**config.mk**
```make
export PLATFORM = asap7
export DESIGN_NAME = regfile_dump_tx_flat
export DESIGN_NICKNAME = d
export VERILOG_FILES = /design/src/rtl/regfile_dump_tx_if.sv /design/src/rtl/regfile_dump_tx.sv /design/src/flat_wrapper.sv
export SDC_FILE = /design/constraint.sdc
export NUM_CORES = 1
export LEC_CHECK = 0
export BUFFER_PORTS_ARGS = -buffer_cell BUFx4_ASAP7_75t_R
export CORE_MARGIN = 2
export CORE_UTILIZATION = 25
export CORNER = TC
export CTS_CLUSTER_SIZE = 40
export DETAILED_ROUTE_END_ITERATION = 6
export PLACE_DENSITY = 0.44
export SLEW_MARGIN = 20
export SYNTH_ARGS = -nofsm -noshare
export SYNTH_HDL_FRONTEND = slang
export SYNTH_SLANG_ARGS = --single-unit
```
**constraint.sdc**
```tcl
# times in ps, capacitances in fF
create_clock -name clk -period 255 [get_ports clk]
set_clock_uncertainty 5 [all_clocks]
set_input_delay 51 -clock clk [delete_from_list [all_inputs] [get_ports clk]]
set_output_delay 51 -clock clk [all_outputs]
set_load 1 [all_outputs]
```
**src/rtl/regfile_dump_tx_if.sv**
```systemverilog
// Byte stream from the register dump engine to the debug transmitter.
// The master drives data/valid; the slave answers with ready.
interface regfile_dump_tx_if;
    logic [7:0] tx_data;
    logic       tx_valid;
    logic       tx_ready;

    modport master (
        output tx_data,
        output tx_valid,
        input  tx_ready
    );

    modport slave (
        input  tx_data,
        input  tx_valid,
        output tx_ready
    );
endinterface

```
**src/rtl/regfile_dump_tx.sv**
```systemverilog
// Debug read-out engine: walks the register file one register per step and
// streams HEADER followed by each register's four bytes, MSB first.
module regfile_dump_tx #(
    parameter logic [4:0] REG_FIRST = 5'd0,
    parameter logic [4:0] REG_LAST  = 5'd31,
    parameter logic [7:0] HEADER    = 8'hA5
) (
    input  logic                       clk,
    input  logic                       reset,
    input  logic                       start,
    output logic                       busy,
    output logic                       done,
    output logic [4:0]                 rd_addr,
    input  logic [31:0]                rd_data,
    regfile_dump_tx_if.master          tx
);

    typedef enum logic [2:0] {
        IDLE,
        HDR,
        LOAD,
        SEND,
        DONE
    } state_t;

    state_t      state;
    logic [4:0]  addr;
    logic [31:0] shift;
    logic [1:0]  byteCnt;
    logic        busyReg;
    logic        doneReg;
    logic        txValid;
    logic [7:0]  txData;

    // Outputs are registered alongside the state, so tx_data/tx_valid are
    // loaded with the value the next state presents.
    always_ff @(posedge clk or negedge reset) begin
        if (!reset) begin
            state   <= IDLE;
            addr    <= 5'd0;
            shift   <= 32'd0;
            byteCnt <= 2'd0;
            busyReg <= 1'b0;
            doneReg <= 1'b0;
            txValid <= 1'b0;
            txData  <= 8'd0;
        end else begin
            doneReg <= 1'b0;
            case (state)
                IDLE: begin
                    if (start) begin
                        state   <= HDR;
                        addr    <= REG_FIRST;
                        busyReg <= 1'b1;
                        txValid <= 1'b1;
                        txData  <= HEADER;
                    end
                end
                HDR: begin
                    if (tx.tx_ready) begin
                        state   <= LOAD;
                        txValid <= 1'b0;
                        txData  <= 8'd0;
                    end
                end
                LOAD: begin
                    // Register is captured here; later writes miss this frame.
                    shift   <= rd_data;
                    byteCnt <= 2'd0;
                    state   <= SEND;
                    txValid <= 1'b1;
                    txData  <= rd_data[31:24];
                end
                SEND: begin
                    if (tx.tx_ready) begin
                        if (byteCnt != 2'd3) begin
                            shift   <= shift << 8;
                            byteCnt <= byteCnt + 2'd1;
                            txData  <= shift[23:16];
                        end else begin
                            txValid <= 1'b0;
                            txData  <= 8'd0;
                            if (addr == REG_LAST) begin
                                state   <= DONE;
                                doneReg <= 1'b1;
                            end else begin
                                addr  <= addr + 5'd1;
                                state <= LOAD;
                            end
                        end
                    end
                end
                DONE: begin
                    state   <= IDLE;
                    busyReg <= 1'b0;
                end
                default: begin
                    state   <= IDLE;
                    busyReg <= 1'b0;
                    txValid <= 1'b0;
                    txData  <= 8'd0;
                end
            endcase
        end
    end

    assign busy        = busyReg;
    assign done        = doneReg;
    assign rd_addr     = addr;
    assign tx.tx_valid = txValid;
    assign tx.tx_data  = txData;

endmodule

```
**src/flat_wrapper.sv**
```systemverilog
// flat-port wrapper written by rule: the top's interface ports become plain ports
module regfile_dump_tx_flat 
#(
    parameter logic [4:0] REG_FIRST = 5'd0,
    parameter logic [4:0] REG_LAST  = 5'd31,
    parameter logic [7:0] HEADER    = 8'hA5
)
  (clk, reset, start, busy, done, rd_addr, rd_data, tx_tx_data, tx_tx_valid, tx_tx_ready);
  regfile_dump_tx_if tx_i ();
  input  logic clk;
  input  logic reset;
  input  logic start;
  output logic busy;
  output logic done;
  output logic [4:0] rd_addr;
  input  logic [31:0] rd_data;
  output wire logic [$bits(tx_i.tx_data)-1:0] tx_tx_data;
  output wire logic [$bits(tx_i.tx_valid)-1:0] tx_tx_valid;
  input wire logic [$bits(tx_i.tx_ready)-1:0] tx_tx_ready;
  assign tx_tx_data = tx_i.tx_data;
  assign tx_tx_valid = tx_i.tx_valid;
  assign tx_i.tx_ready = tx_tx_ready;
  regfile_dump_tx #(.REG_FIRST(REG_FIRST), .REG_LAST(REG_LAST), .HEADER(HEADER)) u_core (.clk(clk), .reset(reset), .start(start), .busy(busy), .done(done), .rd_addr(rd_addr), .rd_data(rd_data), .tx(tx_i));
endmodule
```
# After elaboration in Yosys (flattened, before gate mapping)
# Index checks and enable logic that the tools add are counted.
# classes
addsub	2
eq_ne	12
mux	32
bitwise	2
n_reduce_logical	10
# ops
operator	count
$mux 24	2
$pmux 24 s2	1
$pmux 8 s5	1
$mux 8	4
$mux 5	4
$mux 3	5
$ne 2x2->1 const B	6
$pmux 3 s4	1
$pmux 5 s2	1
$reduce_and 5->1	2
$mux 1	8
$reduce_and 4->1	2
$eq 3x2->1 const B	2
$add 5x1->5 const B	1
$eq 5x5->1 const B	1
$pmux 1 s5	1
$mux 2	2
$pmux 2 s2	1
$reduce_bool 2->1	2
$eq 3x1->1 const B	1
$eq 3x3->1 const B	1
$logic_not 3->1	1
$reduce_and 3->1	1
$reduce_or 3->1	1
other kinds (5)	6
# totals
reg_bits	45
inputBits	36
output_inout_bits	16
elab_cells	66

# Depth between registers and ports, before layout
# logic_depth
word_depth	5
ltp_mapped	7
depth_no_buf	5

# Worst setup path before layout
# No wires, ideal clock.
# synth_path
path_type	register to register
start	register u_core.byteCnt[1]
end	register u_core.shift[15]
setup_ps	25.8
arrival_ps	226.4
required_time_ps	224.2
slack_ps	-2.3
path_stages_with_launch	7
path_buffers	1
period_less_slack_ps	257.3
cell_sequence	DFFASRHQNx1 -> NOR2x1 -> NOR2x1 -> OA21x2 -> BUFx2 -> OA211x2 -> AOI21x1
# synth_between
elab_chain_cells	3
# synth_rtl
item	line	rtl
start, declared	regfile_dump_tx.sv:29	logic [1:0] byteCnt;
start signal, assigned	regfile_dump_tx.sv:78	byteCnt <= byteCnt + 2'd1;
$ne 2x2->1	regfile_dump_tx.sv:76	if (byteCnt != 2'd3) begin
$ne 2x1->1 (no source line)	-	
$reduce_and 3->1 (no source line)	-	
end signal, assigned	regfile_dump_tx.sv:68	shift <= rd_data;
end signal, assigned	regfile_dump_tx.sv:77	shift <= shift << 8;
end, declared	regfile_dump_tx.sv:28	logic [31:0] shift;
# Every way passes these cells.
# A chain may end at the register's enable or synchronous reset.

# Worst setup path after layout
# layout_path
start	register u_core.state[1]
end	register u_core.addr[2] (netlist: u_core.rd_addr[2])
# layout_between
elab_chain_cells	3
word_cells_on_any_way	9
classes_between	eq/ne (5); mux (1); reduce/logical (3)
# layout_rtl
item	line	rtl
start, declared	regfile_dump_tx.sv:26	state_t state;
start signal, assigned	regfile_dump_tx.sv:39	state <= IDLE;
start signal, assigned	regfile_dump_tx.sv:52	state <= HDR;
start signal, assigned	regfile_dump_tx.sv:61	state <= LOAD;
$eq 3x2->1 or $logic_not 3->1 (tied branches)	regfile_dump_tx.sv:49	case (state)
$ne 2x2->1 (no source line) or $reduce_bool 2->1 (tied branches)	-	
$reduce_and 5->1 (no source line)	-	
end signal, assigned	regfile_dump_tx.sv:87	addr <= addr + 5'd1;
end, declared	regfile_dump_tx.sv:27	logic [4:0] addr;
# Several ways; a longest one is shown, not always the timed one.

==> qor.txt <==
Seq/Total Area, Yosys - 50.1%
CORE AREA - 132 µm²
Core occupancy in the finished layout - 35.5%
Drt drc - 0
Final HPWL DP - 610 µm
Routability Congestion - 0.520
DRT iter0 DRCs - 65
Final net count - 387
Critical Path Source Type - flop
VDD IR max - 0.00470 V
Crit path required time - 306 ps
MaxCap Viol Count - 0
Failing checks - setup timing
Max H-tree Level - 2
Power Density - 22600 mW/mm²
Final Slew Violations - 0
Worst setup margin - -5.98 ps
Pin count of the biggest net entering global routing - 46
Worst skew pair latency - 59 ps
Die Width - 15.7 µm
WL M2 - 351 µm
Main flop type after synthesis - DFFASRHQNx1
FFs w/ async S/R, synth - 100%
Setup-failing EPs final - 2
Post-Syn Instances - 231
Starting density of the core - 25.8%
Final Non-Filler Cells - 436
Die ar. - 245 µm²
RSZ-0062 raised after global routing - true
Vias - 2580
Register bit total from synthesis - 45
# IOs - 52
Actual slew at the worst max-slew pin - 148 ps
I/O Buffers - 51
Total power - 0.00106 W
Fmax achieved - 3.83 GHz
Seq. cell area - 17.1 µm²
Setup TNS - -6.12 ps
Max Buffers Root-to-Sink - 2
Clk sink count - 45
Share of the synthesized area in the top cell type - 50.1%
Detailed-route wire length - 819 µm
Fillers - 692
Via density - 5.92
Final Hold Fails - 0
Die H - 15.7 µm
Worst path max stage delay - 83 ps
Synth cell types - 23
CP Capture Type - flop
Min Tclk post-route - 261 ps
Syn-to-layout area delta - 37.5%
Outcome - finished, violations left
CTS Root Cell - BUFx4
Routed wl M3 - 366 µm
Crit path max-delay cell type - DFFASRHQNx1
Worst min path class - primary input to async pin
Slew headroom - 53.8%
Worst Path Max Fanout - 6
Synth top area cells - DFFASRHQNx1 (50%), OA211x2 (7.5%), AOI21x1 (7.2%)
Top cells by count, synth - DFFASRHQNx1 (45), INVx1 (35), OA211x2 (22)
M4 WL - 66 µm
Placed Cells incl. Taps - 420
Area of the multi-input gates - 14.4 µm²
Yosys top cell by area - DFFASRHQNx1
DR pass1 iterations - 4
Vias in the first global route - 2300
Gr ovfl total - 0
CTS buffer count - 5
Final ANT Viol Nets - 0
Site row count - 42
Gr usage total - 4.01%
Number of diodes - 0
Fin crit share - 102%
Share of cells above drive strength 1 - 38.4%
Most instantiated library cell after synthesis - DFFASRHQNx1
CTS tree - done
Syn Area/Cell - 0.147 µm²
First-pass GRT wire length - 1.25 mm
Leakage power - 33.6 nW
Crit path kind - flop to flop
Hold Slack - 10.2 ps
Routed len/inst - 1.88 µm
Clock-pin transition on the worst setup and hold timing paths - 29 ps
Worst-path cell chain - AND4x2 -> AOI21x1 -> OA21x2 -> OR5x1 -> AND3x2
Mapped Area - 34.0 µm²
Arr. time, crit path - 312 ps
Ys Warns - 1
[through the flow]
stage | setup WS, ps | area [µm²]
finish | -5.98 | 46.8
global route | -12.7 | 46.8
CTS | -3.41 | 45.9
detailed placement | -3.95 | 44.6
global placement | -6.30 | 44.6
floorplan | 0.255 | 36.0
[worst max-delay path: cells and delay by family, from the launching register on]
family / cells / cell delay, ps
simple gates: 3 / 115
flops: 1 / 83
compound gates: 2 / 53
[cell type report]
class	instances	share of cell area, %
inverters	35	3.33
flip-flops and latches	45	36.5
clock inverters	2	0.873
well taps	84	5.24
clock buffers	6	1.46
tie cells	45	4.21
repair buffers	82	17.6
multi-input cells	137	30.8
[sequential cells by signal (all words and copies together), names as in the netlist]
| signal | flops |
|---|---|
| u_core.shift | 24 |
| u_core.state | 3 |
| u_core.busy | 1 |
| u_core.tx.tx_valid | 1 |
| u_core.tx.tx_data | 8 |
| u_core.done | 1 |
| u_core.rd_addr | 5 |
| u_core.byteCnt | 2 |
[report_power, final]
part           switching, W  internal (W)
Clock             0.0000765     0.0000537
Sequential        0.0000600      0.000333
Combinational      0.000249      0.000286
[final timing paths]
| check | to | start | slack [ps] | cells after the start |
|---|---|---|---|---|
| hold reg to reg | u_core.shift[16] | u_core.shift[16] | 51 | 1 |
| setup reg to reg | u_core.rd_addr[2] | u_core.state[1] | -6 | 5 |
| max in group asynchronous | u_core.tx.tx_data[2] | reset | 186 | 2 |
| min in group clk | u_core.shift[6] | rd_data[6] | 13 | 2 |
| setup / recovery | u_core.rd_addr[2] | u_core.state[1] | -6 | 5 |
| hold / removal | u_core.tx.tx_data[6] | reset | 10 | 2 |
[cells in the final DEF (no fill, tap or decap), types with 6 or more instances in the layout]
master       netlist  layout
BUFx3              0      24
AO21x1            11      11
NAND2x1           20      20
AOI21x1           21      21
OAI21x1            8       8
INVx1             35      33
DFFASRHQNx1       45      45
BUFx6f             3       6
BUFx4              0      56
OA21x2             9      10
NOR2x1             6       6
OA211x2           22      22
AO32x1             8       8
TIEHIx1            1      45
[layer usage]
| metal | GRT usage, % | share of wire [%] | vias up |
|---|---|---|---|
| M1 | - | - | 998 |
| M2 | 8.99 | 43 | 1444 |
| M3 | 7.35 | 45 | 113 |
| M4 | 1.94 | 8.1 | 25 |
| M5 | 1.39 | 4.3 | 0 |
| M6 | 0 | 0 | 0 |
| M7 | 0 | 0 | - |
[repair_timing]
action,4_1_cts,5_1_grt
hold buffers,0,1
setup buffers,2,4
hold endpoints to repair,0,11
pin swaps,1,12
resized for setup,1,10
setup endpoints to repair,25,34
cloned,0,1
[cell families after synthesis]
kind of cell | after synthesis | synth area share, %
flip-flops | 45 | 50.1
AO/OA/AOI/OAI | 83 | 27.5
other | 1 | 0.129
buffers and inverters | 49 | 8.14
AND/OR/NAND/NOR | 53 | 14.1
(Power assumes the default switching activity.)
